This run uses the ASAP7 PDK with modified .lib files. The gates' delay, capacitance and power values were changed, so the results differ from those of the original ASAP7. The other PDK files (.lef, .gds, wire RC) are unchanged.

--- src/rtl/uart_reg_bridge.sv ---
// uart_reg_bridge: UART command frames to register-bus write/read pulses.
// Ports:
//   clk, rst_n                    : clock, async active-low reset
//   rx_data, rx_valid             : received byte strobe
//   tx_data, tx_valid, tx_ready   : response byte handshake
//   bus_addr, bus_wdata           : bus address / write data (held)
//   bus_wr_en, bus_rd_en          : one-cycle bus pulses
//   bus_rdata                     : read data, sampled while bus_rd_en
//   busy                          : not in IDLE
//   rx_overrun                    : pulse when an rx byte is dropped
// Optional macro UART_BRIDGE_TIMEOUT_EN: inter-byte frame timeout.
module uart_reg_bridge #(
    parameter int ADDR_WIDTH     = 8,
    parameter int DATA_WIDTH     = 32,
    parameter int TIMEOUT_CYCLES = 1000000
) (
    input  logic                  clk,
    input  logic                  rst_n,
    input  logic [7:0]            rx_data,
    input  logic                  rx_valid,
    output logic [7:0]            tx_data,
    output logic                  tx_valid,
    input  logic                  tx_ready,
    output logic [ADDR_WIDTH-1:0] bus_addr,
    output logic                  bus_wr_en,
    output logic                  bus_rd_en,
    output logic [DATA_WIDTH-1:0] bus_wdata,
    input  logic [DATA_WIDTH-1:0] bus_rdata,
    output logic                  busy,
    output logic                  rx_overrun
);

    localparam int NBYTES = DATA_WIDTH / 8;
    localparam int CW     = $clog2(NBYTES + 1);

    localparam logic [7:0] CMD_W = 8'h57;
    localparam logic [7:0] CMD_R = 8'h52;
    localparam logic [7:0] RSP_K = 8'h4B;
    localparam logic [7:0] RSP_E = 8'h45;

    if ((DATA_WIDTH % 8) != 0 || DATA_WIDTH < 8 || TIMEOUT_CYCLES < 2)
    begin : g_bad_cfg
        $error("uart_reg_bridge: illegal parameters");
    end

    typedef enum logic [2:0] {
        IDLE,
        GET_ADDR,
        GET_DATA,
        BUS_WR,
        BUS_RD,
        SEND
    } state_t;

    state_t                state_q, state_d;
    logic [CW-1:0]         cnt_q, cnt_d;
    logic [DATA_WIDTH-1:0] data_q, data_d;
    logic [DATA_WIDTH-1:0] wdata_q, wdata_d;
    logic [ADDR_WIDTH-1:0] addr_q, addr_d;
    logic                  is_wr_q, is_wr_d;
    logic                  ovr_q, ovr_d;

`ifdef UART_BRIDGE_TIMEOUT_EN
    localparam int TW = $clog2(TIMEOUT_CYCLES);
    localparam logic [TW-1:0] TMO_LAST = TW'(TIMEOUT_CYCLES - 1);
    localparam logic [7:0]    RSP_T    = 8'h54;
    logic [TW-1:0] tmo_q, tmo_d;
`endif

    // Response bytes leave from the top of data_q, MSB first.
    function automatic logic [DATA_WIDTH-1:0] top_byte(input logic [7:0] b);
        return DATA_WIDTH'(b) << (DATA_WIDTH - 8);
    endfunction

    always_ff @(posedge clk or negedge rst_n) begin
        if (!rst_n) begin
            state_q <= IDLE;
            cnt_q   <= '0;
            data_q  <= '0;
            wdata_q <= '0;
            addr_q  <= '0;
            is_wr_q <= 1'b0;
            ovr_q   <= 1'b0;
`ifdef UART_BRIDGE_TIMEOUT_EN
            tmo_q   <= '0;
`endif
        end else begin
            state_q <= state_d;
            cnt_q   <= cnt_d;
            data_q  <= data_d;
            wdata_q <= wdata_d;
            addr_q  <= addr_d;
            is_wr_q <= is_wr_d;
            ovr_q   <= ovr_d;
`ifdef UART_BRIDGE_TIMEOUT_EN
            tmo_q   <= tmo_d;
`endif
        end
    end

    always_comb begin
        state_d = state_q;
        cnt_d   = cnt_q;
        data_d  = data_q;
        wdata_d = wdata_q;
        addr_d  = addr_q;
        is_wr_d = is_wr_q;
        ovr_d   = 1'b0;
        unique case (state_q)
            IDLE: begin
                if (rx_valid) begin
                    unique case (1'b1)
                        (rx_data == CMD_W): begin
                            is_wr_d = 1'b1;
                            state_d = GET_ADDR;
                        end
                        (rx_data == CMD_R): begin
                            is_wr_d = 1'b0;
                            state_d = GET_ADDR;
                        end
                        default: begin
                            data_d  = top_byte(RSP_E);
                            cnt_d   = CW'(1);
                            state_d = SEND;
                        end
                    endcase
                end
            end
            GET_ADDR: begin
                if (rx_valid) begin
                    addr_d  = ADDR_WIDTH'(rx_data);
                    cnt_d   = '0;
                    state_d = is_wr_q ? GET_DATA : BUS_RD;
                end
            end
            GET_DATA: begin
                if (rx_valid) begin
                    wdata_d = DATA_WIDTH'({wdata_q, rx_data});
                    cnt_d   = cnt_q + 1'b1;
                    if (cnt_q == CW'(NBYTES - 1)) begin
                        state_d = BUS_WR;
                    end
                end
            end
            BUS_WR: begin
                ovr_d   = rx_valid;
                data_d  = top_byte(RSP_K);
                cnt_d   = CW'(1);
                state_d = SEND;
            end
            BUS_RD: begin
                ovr_d   = rx_valid;
                data_d  = bus_rdata;
                cnt_d   = CW'(NBYTES);
                state_d = SEND;
            end
            SEND: begin
                ovr_d = rx_valid;
                if (tx_ready) begin
                    data_d = data_q << 8;
                    cnt_d  = cnt_q - 1'b1;
                    if (cnt_q == CW'(1)) begin
                        state_d = IDLE;
                    end
                end
            end
            default: state_d = IDLE;
        endcase
`ifdef UART_BRIDGE_TIMEOUT_EN
        tmo_d = '0;
        if ((state_q == GET_ADDR || state_q == GET_DATA) && !rx_valid) begin
            if (tmo_q == TMO_LAST) begin
                data_d  = top_byte(RSP_T);
                cnt_d   = CW'(1);
                state_d = SEND;
            end else begin
                tmo_d = tmo_q + 1'b1;
            end
        end
`endif
    end

    assign tx_data    = data_q[DATA_WIDTH-1 -: 8];
    assign tx_valid   = (state_q == SEND);
    assign bus_wr_en  = (state_q == BUS_WR);
    assign bus_rd_en  = (state_q == BUS_RD);
    assign bus_addr   = addr_q;
    assign bus_wdata  = wdata_q;
    assign busy       = (state_q != IDLE);
    assign rx_overrun = ovr_q;

endmodule

--- config.mk ---
export PLATFORM = asap7
export DESIGN_NAME = uart_reg_bridge
export DESIGN_NICKNAME = d
export VERILOG_FILES = /design/src/rtl/uart_reg_bridge.sv
export SDC_FILE = /design/constraint.sdc
export NUM_CORES = 1
export LEC_CHECK = 0
export ABC_CLOCK_PERIOD_IN_PS = 620
export BUFFER_PORTS_ARGS = -buffer_cell BUFx3_ASAP7_75t_R
export CAP_MARGIN = 10
export CORE_ASPECT_RATIO = 1.4
export CORE_MARGIN = 1
export CORE_UTILIZATION = 59
export CORNER = TC
export DETAILED_ROUTE_END_ITERATION = 8
export GPL_ROUTABILITY_DRIVEN = 0
export PLACE_DENSITY = 0.89
export SETUP_SLACK_MARGIN = 2.0
export SLEW_MARGIN = 20
export SYNTH_ARGS = -nofsm -noshare
export SYNTH_HDL_FRONTEND = slang
export SYNTH_SLANG_ARGS = --single-unit
export TC_NLDM_LIB_FILES = /design/modified/asap7sc7p5t_AO_RVT_TT_nldm_211120.lib /design/modified/asap7sc7p5t_INVBUF_RVT_TT_nldm_220122.lib /design/modified/asap7sc7p5t_OA_RVT_TT_nldm_211120.lib /design/modified/asap7sc7p5t_SIMPLE_RVT_TT_nldm_211120.lib /design/modified/asap7sc7p5t_SEQ_RVT_TT_nldm_220123.lib
--- constraint.sdc ---
# times in ps, capacitances in fF
create_clock -name clk -period 620 [get_ports clk]
set_input_delay 31 -clock clk [delete_from_list [all_inputs] [get_ports clk]]
set_output_delay 31 -clock clk [all_outputs]
set_load 2 [all_outputs]
--- asap7_excerpts/config.mk ---
# Excerpt of asap7/config.mk
# The design's config.mk overrides what is set with ?=.
export DONT_USE_CELLS          = *x1p*_ASAP7* *xp*_ASAP7*
export DONT_USE_CELLS          += SDF* ICG*
export MIN_ROUTING_LAYER       ?= M2
export MIN_CLK_ROUTING_LAYER   ?= M4
export MAX_ROUTING_LAYER       ?= M7
--- asap7_excerpts/tech.lef ---
# Excerpt of asap7/lef/asap7_tech_1x_201209.lef
LAYER M1
  TYPE ROUTING ;
  DIRECTION VERTICAL ;
  PITCH 0.036 ;
  WIDTH 0.018 ;
END M1
LAYER M2
  TYPE ROUTING ;
  DIRECTION HORIZONTAL ;
  WIDTH 0.018 ;
  PITCH 0.045 0.036 ;
END M2
LAYER M3
  TYPE ROUTING ;
  DIRECTION VERTICAL ;
  PITCH 0.036 ;
  WIDTH 0.018 ;
END M3
LAYER M4
  TYPE ROUTING ;
  DIRECTION HORIZONTAL ;
  PITCH 0.048 ;
  WIDTH 0.024 ;
END M4
LAYER M5
  TYPE ROUTING ;
  DIRECTION VERTICAL ;
  PITCH 0.048 ;
  WIDTH 0.024 ;
END M5
LAYER M6
  TYPE ROUTING ;
  DIRECTION HORIZONTAL ;
  PITCH 0.064 ;
  WIDTH 0.032 ;
END M6
LAYER M7
  TYPE ROUTING ;
  DIRECTION VERTICAL ;
  PITCH 0.064 ;
  WIDTH 0.032 ;
  TYPE ROUTING ;
  DIRECTION VERTICAL ;
END M7
# Excerpt of asap7/lef/asap7sc7p5t_28_R_1x_220121a.lef
SITE asap7sc7p5t
  CLASS CORE ;
  SIZE 0.054 BY 0.270 ;
END asap7sc7p5t
--- asap7_excerpts/setRC.tcl ---
# Excerpt of asap7/setRC.tcl
# Resistance in kohm and capacitance in fF, per um of wire. Final timing uses extracted values instead.
set_layer_rc -layer M2 -resistance 4.62311E-02 -capacitance 1.84542E-01
set_layer_rc -layer M3 -resistance 3.63251E-02 -capacitance 1.53955E-01
set_layer_rc -layer M4 -resistance 2.03083E-02 -capacitance 1.89434E-01
set_layer_rc -layer M5 -resistance 1.93005E-02 -capacitance 1.71593E-01
set_layer_rc -layer M6 -resistance 1.18619E-02 -capacitance 1.76146E-01
set_layer_rc -layer M7 -resistance 1.25311E-02 -capacitance 1.47030E-01
set_wire_rc -signal -resistance 3.23151E-02 -capacitance 1.73323E-01
set_wire_rc -clock -resistance 5.13971E-02 -capacitance 1.44549E-01
--- asap7_excerpts/modified/cells.lib ---
/* modified .lib (not the original values) */
/* An excerpt, not the whole library; the values are the modified ones that the flow read. It holds,
   for a selection of cell families, the type with the most total area after synthesis. Some cells
   of the worst setup path after synthesis are included. Some of that path's arcs have their delay
   table, with only the index points near the path's slews and loads. Of an arc's conditions, only
   those that set its delay on the path are kept. Further tables are examples, with their first few
   index points only. Units and nominal conditions, the same in each file, are given once.
   Everything else is left out. */
/* /design/modified/asap7sc7p5t_AO_RVT_TT_nldm_211120.lib (modified) */
library (asap7sc7p5t_AO_RVT_TT_nldm_211120) {
  delay_model : table_lookup;
  capacitive_load_unit (1,ff);
  leakage_power_unit : "1pW";
  time_unit : "1ps";
  voltage_unit : "1V";
  nom_voltage : 0.7;
  lu_table_template (delay_template_7x7_x1) {
    variable_1 : input_net_transition;
    variable_2 : total_output_net_capacitance;
  }
  power_lut_template (power_template_7x7_x1) {
    variable_1 : input_transition_time;
    variable_2 : total_output_net_capacitance;
  }
  cell (AO22x1_ASAP7_75t_R) {
    area : 0.13122;
    pin (Y) {
      direction : output;
      function : "(A1 * A2) + (B1 * B2)";
      timing () {
        related_pin : "B1";
        timing_sense : positive_unate;
        timing_type : combinational;
        when : "(!A1 * A2 * B2)";
        cell_fall (delay_template_7x7_x1) {
          index_1 ("10, 20");
          index_2 ("0.72, 1.44");
          values ( \
            "25.6097, 28.8523", \
            "28.8628, 32.1082" \
          );
        }
      }
    }
    pin (A1) {
      direction : input;
      capacitance : 0.321026;
    }
    pin (A2) {
      direction : input;
      capacitance : 0.351375;
    }
    pin (B1) {
      direction : input;
      capacitance : 0.341362;
    }
    pin (B2) {
      direction : input;
      capacitance : 0.36416;
    }
  }
  cell (AOI22x1_ASAP7_75t_R) {
    area : 0.1458;
    leakage_power () {
      value : 102.278;
    }
    pin (Y) {
      direction : output;
      function : "(!A1 * !B1) + (!A1 * !B2) + (!A2 * !B1) + (!A2 * !B2)";
      internal_power () {
        related_pin : "B2";
        when : "(!A1 * !A2 * B1)";
        rise_power (power_template_7x7_x1) {
          index_1 ("5, 10");
          index_2 ("0.72, 1.44, 2.88");
          values ( \
            "0.387498, 0.391154, 0.394435", \
            "0.380042, 0.384566, 0.389326" \
          );
        }
      }
    }
    pin (A1) {
      direction : input;
      capacitance : 0.921275;
    }
    pin (A2) {
      direction : input;
      capacitance : 1.0367;
    }
    pin (B1) {
      direction : input;
      capacitance : 0.840611;
    }
    pin (B2) {
      direction : input;
      capacitance : 0.964361;
    }
  }
}
/* /design/modified/asap7sc7p5t_INVBUF_RVT_TT_nldm_220122.lib (modified) */
library (asap7sc7p5t_INVBUF_RVT_TT_nldm_211120) {
  lu_table_template (delay_template_7x7_x1) {
    variable_1 : input_net_transition;
    variable_2 : total_output_net_capacitance;
  }
  power_lut_template (power_template_7x7_x1) {
    variable_1 : input_transition_time;
    variable_2 : total_output_net_capacitance;
  }
  cell (BUFx2_ASAP7_75t_R) {
    area : 0.0729;
    leakage_power () {
      value : 79.1271;
    }
    pin (Y) {
      direction : output;
      function : "A";
    }
    pin (A) {
      direction : input;
      capacitance : 0.45948;
    }
  }
  cell (BUFx3_ASAP7_75t_R) {
    area : 0.08748;
    pin (Y) {
      direction : output;
      function : "A";
      timing () {
        related_pin : "A";
        timing_sense : positive_unate;
        timing_type : combinational;
        cell_rise (delay_template_7x7_x1) {
          index_1 ("10, 20, 40");
          index_2 ("1.44, 2.88");
          values ( \
            "25.1488, 28.6696", \
            "29.987, 33.4728", \
            "37.6718, 41.2614" \
          );
        }
      }
    }
    pin (A) {
      direction : input;
      capacitance : 0.541447;
    }
  }
  cell (INVx1_ASAP7_75t_R) {
    area : 0.04374;
    leakage_power () {
      value : 42.9734;
    }
    pin (Y) {
      direction : output;
      function : "!A";
      timing () {
        related_pin : "A";
        timing_sense : negative_unate;
        timing_type : combinational;
        cell_rise (delay_template_7x7_x1) {
          index_1 ("5, 10");
          index_2 ("0.72, 1.44, 2.88");
          values ( \
            "9.53187, 13.5809, 21.4942", \
            "12.0051, 16.0299, 23.8918" \
          );
        }
      }
      internal_power () {
        related_pin : "A";
        rise_power (power_template_7x7_x1) {
          index_1 ("5, 10, 20");
          index_2 ("0.72, 1.44");
          values ( \
            "0.100908, 0.103548", \
            "0.0964767, 0.0989675", \
            "0.0949229, 0.0964975" \
          );
        }
      }
    }
    pin (A) {
      direction : input;
      capacitance : 0.743914;
    }
  }
}
/* /design/modified/asap7sc7p5t_OA_RVT_TT_nldm_211120.lib (modified) */
library (asap7sc7p5t_OA_RVT_TT_nldm_211120) {
  lu_table_template (delay_template_7x7_x1) {
    variable_1 : input_net_transition;
    variable_2 : total_output_net_capacitance;
  }
  cell (OA21x2_ASAP7_75t_R) {
    area : 0.10206;
    leakage_power () {
      value : 138.701;
    }
    pin (Y) {
      direction : output;
      function : "(A1 * B) + (A2 * B)";
      timing () {
        related_pin : "A1";
        timing_sense : positive_unate;
        timing_type : combinational;
        cell_rise (delay_template_7x7_x1) {
          index_1 ("5, 10");
          index_2 ("1.44, 2.88, 5.76");
          values ( \
            "19.5625, 22.9828, 28.9194", \
            "20.973, 24.391, 30.3202" \
          );
        }
      }
    }
    pin (A1) {
      direction : input;
      capacitance : 0.671168;
    }
    pin (A2) {
      direction : input;
      capacitance : 0.707718;
    }
    pin (B) {
      direction : input;
      capacitance : 0.692911;
    }
  }
}
/* /design/modified/asap7sc7p5t_SIMPLE_RVT_TT_nldm_211120.lib (modified) */
library (asap7sc7p5t_SIMPLE_RVT_TT_nldm_211120) {
  lu_table_template (delay_template_7x7_x1) {
    variable_1 : input_net_transition;
    variable_2 : total_output_net_capacitance;
  }
  cell (AND3x1_ASAP7_75t_R) {
    area : 0.08748;
    leakage_power () {
      value : 81.6156;
    }
    pin (Y) {
      direction : output;
      function : "(A * B * C)";
      timing () {
        related_pin : "A";
        timing_sense : positive_unate;
        timing_type : combinational;
        cell_rise (delay_template_7x7_x1) {
          index_1 ("5, 10");
          index_2 ("0.72, 1.44");
          values ( \
            "28.4742, 33.3913", \
            "30.1587, 35.1373" \
          );
        }
      }
    }
    pin (A) {
      direction : input;
      capacitance : 0.672321;
    }
    pin (B) {
      direction : input;
      capacitance : 0.630437;
    }
    pin (C) {
      direction : input;
      capacitance : 0.629611;
    }
  }
  cell (NAND2x1_ASAP7_75t_R) {
    area : 0.08748;
    leakage_power () {
      value : 85.7614;
    }
    pin (Y) {
      direction : output;
      function : "(!A) + (!B)";
    }
    pin (A) {
      direction : input;
      capacitance : 0.990183;
    }
    pin (B) {
      direction : input;
      capacitance : 0.990331;
    }
  }
  cell (NAND2x2_ASAP7_75t_R) {
    area : 0.1458;
    pin (Y) {
      direction : output;
      function : "(!A) + (!B)";
      timing () {
        related_pin : "B";
        timing_sense : negative_unate;
        timing_type : combinational;
        cell_rise (delay_template_7x7_x1) {
          index_1 ("5, 10, 20");
          index_2 ("2.88, 5.76, 11.52");
          values ( \
            "17.4562, 26.3721, 43.7115", \
            "20.0186, 28.8336, 46.2294", \
            "25.3789, 34.2021, 51.5222" \
          );
        }
      }
    }
    pin (A) {
      direction : input;
      capacitance : 1.92205;
    }
    pin (B) {
      direction : input;
      capacitance : 2.03952;
    }
  }
  cell (NOR2x1_ASAP7_75t_R) {
    area : 0.08748;
    leakage_power () {
      value : 68.9328;
    }
    pin (Y) {
      direction : output;
      function : "(!A * !B)";
      timing () {
        related_pin : "A";
        timing_sense : negative_unate;
        timing_type : combinational;
        cell_rise (delay_template_7x7_x1) {
          index_1 ("5, 10");
          index_2 ("0.72, 1.44, 2.88");
          values ( \
            "11.3953, 14.84, 21.6263", \
            "13.2414, 16.7134, 23.5349" \
          );
        }
      }
    }
    pin (A) {
      direction : input;
      capacitance : 0.911238;
    }
    pin (B) {
      direction : input;
      capacitance : 0.925634;
    }
  }
  cell (OR2x2_ASAP7_75t_R) {
    area : 0.08748;
    pin (Y) {
      direction : output;
      function : "(A) + (B)";
      timing () {
        related_pin : "A";
        timing_sense : positive_unate;
        timing_type : combinational;
        cell_fall (delay_template_7x7_x1) {
          index_1 ("10, 20, 40");
          index_2 ("1.44, 2.88");
          values ( \
            "43.6597, 49.7193", \
            "48.2668, 54.3302", \
            "56.4929, 62.6074" \
          );
        }
      }
    }
    pin (A) {
      direction : input;
      capacitance : 0.526986;
    }
    pin (B) {
      direction : input;
      capacitance : 0.541595;
    }
  }
  cell (OR3x1_ASAP7_75t_R) {
    area : 0.08748;
    leakage_power () {
      value : 58.284;
    }
    pin (Y) {
      direction : output;
      function : "(A) + (B) + (C)";
    }
    pin (A) {
      direction : input;
      capacitance : 0.615169;
    }
    pin (B) {
      direction : input;
      capacitance : 0.575184;
    }
    pin (C) {
      direction : input;
      capacitance : 0.575482;
    }
  }
  cell (TIEHIx1_ASAP7_75t_R) {
    area : 0.04374;
    leakage_power () {
      value : 0.84176;
    }
    pin (H) {
      direction : output;
      function : "1";
    }
  }
  cell (XNOR2x1_ASAP7_75t_R) {
    area : 0.17496;
    leakage_power () {
      value : 130.115;
    }
    pin (Y) {
      direction : output;
      function : "(A * B) + (!A * !B)";
      timing () {
        related_pin : "A";
        timing_sense : positive_unate;
        timing_type : combinational;
        when : "B";
        cell_rise (delay_template_7x7_x1) {
          index_1 ("5, 10");
          index_2 ("0.72, 1.44");
          values ( \
            "33.7367, 37.5399", \
            "36.2492, 39.8852" \
          );
        }
      }
    }
    pin (A) {
      direction : input;
      capacitance : 1.83867;
    }
    pin (B) {
      direction : input;
      capacitance : 1.83478;
    }
  }
}
/* /design/modified/asap7sc7p5t_SEQ_RVT_TT_nldm_220123.lib (modified) */
library (asap7sc7p5t_SEQ_RVT_TT_nldm_220123) {
  lu_table_template (delay_template_7x7) {
    variable_1 : input_net_transition;
    variable_2 : total_output_net_capacitance;
  }
  power_lut_template (passive_power_template_7x1) {
    variable_1 : input_transition_time;
  }
  cell (DFFASRHQNx1_ASAP7_75t_R) {
    area : 0.37908;
    leakage_power () {
      value : 196.217;
    }
    pin (QN) {
      direction : output;
      function : "IQN";
      timing () {
        related_pin : "CLK";
        timing_sense : non_unate;
        timing_type : rising_edge;
        cell_fall (delay_template_7x7) {
          index_1 ("5, 10, 20");
          index_2 ("0.72, 1.44");
          values ( \
            "80.5671, 89.5248", \
            "83.2028, 92.1812", \
            "88.3732, 97.354" \
          );
        }
      }
    }
    pin (CLK) {
      direction : input;
      capacitance : 0.578624;
      internal_power () {
        when : "(!D * !RESETN * !SETN * !QN)";
        rise_power (passive_power_template_7x1) {
          index_1 ("5, 10");
          values ( \
            "0.280365, 0.277313" \
          );
        }
      }
    }
    pin (D) {
      direction : input;
      capacitance : 0.702099;
    }
    pin (RESETN) {
      direction : input;
      capacitance : 0.924737;
    }
    pin (SETN) {
      direction : input;
      capacitance : 1.34931;
    }
    ff (IQN,IQNN) {
      clear : "!SETN";
      clocked_on : "CLK";
      next_state : "!D";
      preset : "!RESETN";
    }
  }
}
# results with the modified .lib
## Use of the excerpt's cells after synthesis

Instances and area:

| cell type | count | area (um^2) |
|---|---|---|
| DFFASRHQNx1 | 80 | 30.326 |
| INVx1 | 77 | 3.368 |
| AOI22x1 | 21 | 3.062 |
| AND3x1 | 32 | 2.799 |
| OA21x2 | 27 | 2.756 |
| NAND2x1 | 31 | 2.712 |
| BUFx2 | 27 | 1.968 |
| NOR2x1 | 17 | 1.487 |
| BUFx3 | 10 | 0.875 |
| OR3x1 | 5 | 0.437 |
| OR2x2 | 3 | 0.262 |
| XNOR2x1 | 1 | 0.175 |
| NAND2x2 | 1 | 0.146 |
| AO22x1 | 1 | 0.131 |
| TIEHIx1 | 1 | 0.044 |
| other types (16) | 105 | 11.824 |
| total | 439 | 62.373 |

## Worst setup path after synthesis, arc by arc

No wires, ideal clock.

| start of the path | value |
|---|---|
| kind | reg-to-reg |
| clock arrival at the launching flip-flop | 0.0 ps |

Arcs:

| cell type | timing arc | edge in and out | slew at the input (ps) | load capacitance (fF) | cell delay (ps) |
|---|---|---|---|---|---|
| DFFASRHQNx1 | CLK to QN | rise to fall | 0.0 | 1.03 | 81.8 |
| BUFx6f | A to Y | fall to fall | 37.1 | 6.18 | 42.6 |
| OR2x2 | A to Y | fall to fall | 18.6 | 0.83 | 45.0 |
| AO22x1 | B1 to Y | fall to fall | 16.2 | 0.49 | 26.6 |
| AO21x1 | A2 to Y | fall to fall | 9.7 | 1.03 | 21.1 |
| BUFx6f | A to Y | fall to fall | 11.7 | 5.28 | 29.7 |
| NAND2x2 | B to Y | fall to rise | 15.7 | 3.54 | 25.1 |
| BUFx12f | A to Y | rise to rise | 42.1 | 8.53 | 39.2 |
| AO32x1 | B1 to Y | rise to rise | 18.6 | 0.54 | 25.6 |
| BUFx3 | A to Y | rise to rise | 12.4 | 0.70 | 24.5 |

| at the end point | value |
|---|---|
| arrival | 361.3 ps |
| data required time | 590.6 ps |
| slack | 229.3 ps |

# results with the modified .lib
==> flow_summary.yaml <==
synth:
  avgSynthCellArea_um2: 0.142
  async_flop_share: 1.00
  synthCells: 439
  synth_seq_cells: 80
  yosysTopAreaCell: "DFFASRHQNx1"
  syn-cell-area_um2: 62.4
  synth.top_cell.area_share: 0.486
  ys_types: 31
  synthTopCellsByCount: "DFFASRHQNx1 (80), INVx1 (77), AND3x1 (32), AO21x1 (32), NAND2x1 (31)"
  synth_ff_type: "DFFASRHQNx1"
  synth.area.top_cells: "DFFASRHQNx1 (49%), INVx1 (5.4%), AOI22x1 (4.9%)"
  yosysWarnings: 1
  synth_most_common_cell: "DFFASRHQNx1"
  ys_seq_area_frac: 0.486
die:
  die_y_um: 14.2
  num_rows: 44
  chipWidth_um: 10.7
  initial_core_util: 0.608
  core_region_area_um2: 103
  dieArea_um2: 151
  ioPinCount: 97
power:
  vdd_drop_max_mv: 3.27
  p_leak_nw: 39.0
  p_per_area_mw_per_mm2: 11900
critical_path:
  worst-path-max-fanout: 24
  r2r_cells: 7
  critical_path_arrival_ps: 538
  crit_path_start_kind: "flop"
  worst_ep_required_time_ps: 589
  critPathKind: "reg2out"
  worstSetupEndpointType: "output port"
sta:
  drv_slew: 0
  tightest_slew_ps: 211
  period_minus_slack_ps: 569
  fmax_mhz: 1760
  finClkSkew_ps: 6.29
  hold_viol_final: 0
  tns_ps: 0
  period_share: 0.918
  rsz0062_at_grt: "no"
  maxSlewHeadroom: 0.341
  setup_violations: 0
global_routing:
  overflow: 0
  grt_pass1_vias: 4783
  top_usage_layer: "M3"
  use_m2: 0.239
  use_m4: 0.0379
  grt_pass1_wl_mm: 2.31
  use_m3: 0.271
  grt_max_degree: 58
  track_usage: 0.122
placement:
  io_buffers: 96
  dp.cells: 664
  post-dp-hpwl_um: 908
clock_tree:
  tritoncts: "built"
  clock_latency_ps: 99
  cts_setup_buffers: 0
  cts.sinks: 80
  cts_buffers: 9
  clk_pin_slew_ps: 40
  clk_path_buf_depth: 2
  clock-root-buffer: "BUFx4"
  ctsHtreeMaxLevel: 3
routing:
  post_drt_wl_per_cell_um: 1.88
  vias: 5070
  wl_mm: 1.46
  drtPass1Iterations: 4
  postRouteAntennaNets: 0
  viasPerCell: 6.53
  drc: 0
  drtIter0Drc: 124
worst_hold_path:
  hold_class: "in2reg"
  min_path_cells: 4
final_layout:
  synthToLayoutAreaGrowth_pct: 32.1
  final_cells: 777
  nNetsFinal: 728
  antenna_cells: 0
  layout-drive-gt1-share: 0.383
run:
  drv_cap: 0
status:
  status: "completed"
-- power by group --
part	switching (mW)	internal (mW)	total (mW)
clock network	0.0633	0.0695	0.133
logic	0.284	0.238	0.523
registers	0.0560	0.270	0.326
-- placed cells by master, fill, tap and decap left out, types with 4 or more instances in the layout --
master	Yosys	layout
BUFx3	10	103
BUFx2	27	96
DFFASRHQNx1	80	80
TIEHIx1	1	80
INVx1	77	77
AND3x1	32	32
AO21x1	32	32
NAND2x1	31	31
OA21x2	27	27
AOI21x1	25	25
AOI22x1	21	21
NOR2x1	17	17
AO32x1	10	10
BUFx4	0	10
OA211x2	6	6
OR3x1	5	5
AND4x1	5	5
AND2x2	4	4
-- what timing repair did --
item	4_1_cts	5_1_grt
endpoints found under the setup margin	0	0
endpoints found under the hold margin	107	2
hold buffers	95	2
-- stage by stage --
step                utilization  hold slack (ps)  total power [mW]  instance area, µm²  setup WS, ps
floorplan                     -            -1.59             0.751                65.8           229
global placement          0.711             59.2             0.803                73.0           126
detailed placement        0.711             59.6             0.814                73.0           113
CTS                       0.801            0.315             0.969                82.2          53.0
global route              0.803             2.17              1.01                82.4          32.7
finish                    0.803             7.72             0.981                82.4          50.6
-- kinds of logic (layout without fill, tap and decap cells) --
group                  after synthesis  in the layout  synth area share
AO/OA/AOI/OAI                      128            128             0.231
buffers and inverters              127            298             0.131
AND/OR/NAND/NOR                    102            102             0.147
flip-flops                          80             80             0.486
other                                1             80          0.000701
XOR/XNOR                             1              1           0.00281
-- worst paths after layout --
path	to	slack, ps	from
max in group asynchronous	bus_addr[0]	549	rst_n
worst min register to register	data_q[26]	81	data_q[26]
min in group asynchronous	bus_wdata[31]	11	rst_n
worst min-delay path	bus_addr[2]	8	rx_data[2]
worst max-delay path	bus_rd_en	51	state_q[1]
worst max register to register	data_q[7]	69	state_q[0]
-- routing by layer --
layer | share of wire | wire (µm) | vias up
M3 | 0.55 | 808 | 476
M1 | - | - | 1838
M4 | 0.14 | 197 | 64
M7 | 0 | 0 | -
M6 | 0 | 0 | 0
M2 | 0.27 | 392 | 2692
M5 | 0.042 | 62 | 0
-- flip-flops by register name, indices dropped and copies added (netlist names) --
name / count
bus_wdata: 32
data_q: 32
bus_addr: 8
cnt_q: 3
state_q: 3
is_wr_q: 1
rx_overrun: 1
-- worst max-delay path, stage by stage, from the launching register on --
cell	delay (ps)
DFFASRHQNx1	149
INVx2	48
OR3x1	78
INVx2	94
BUFx3	66
-- final cells by class --
class                           instances  area (µm²)
Clock buffer                           13        1.97
Clock inverter                          3       0.248
Fill cell                             417        20.3
Inverter                               80        3.54
Multi-Input combinational cell        231        23.8
Sequential cell                        80        30.3
Tap cell                               88        2.57
Tie cell                               80        3.50
Timing Repair Buffer                  202        16.4
Note: power is estimated with default switching activity, not from simulation.
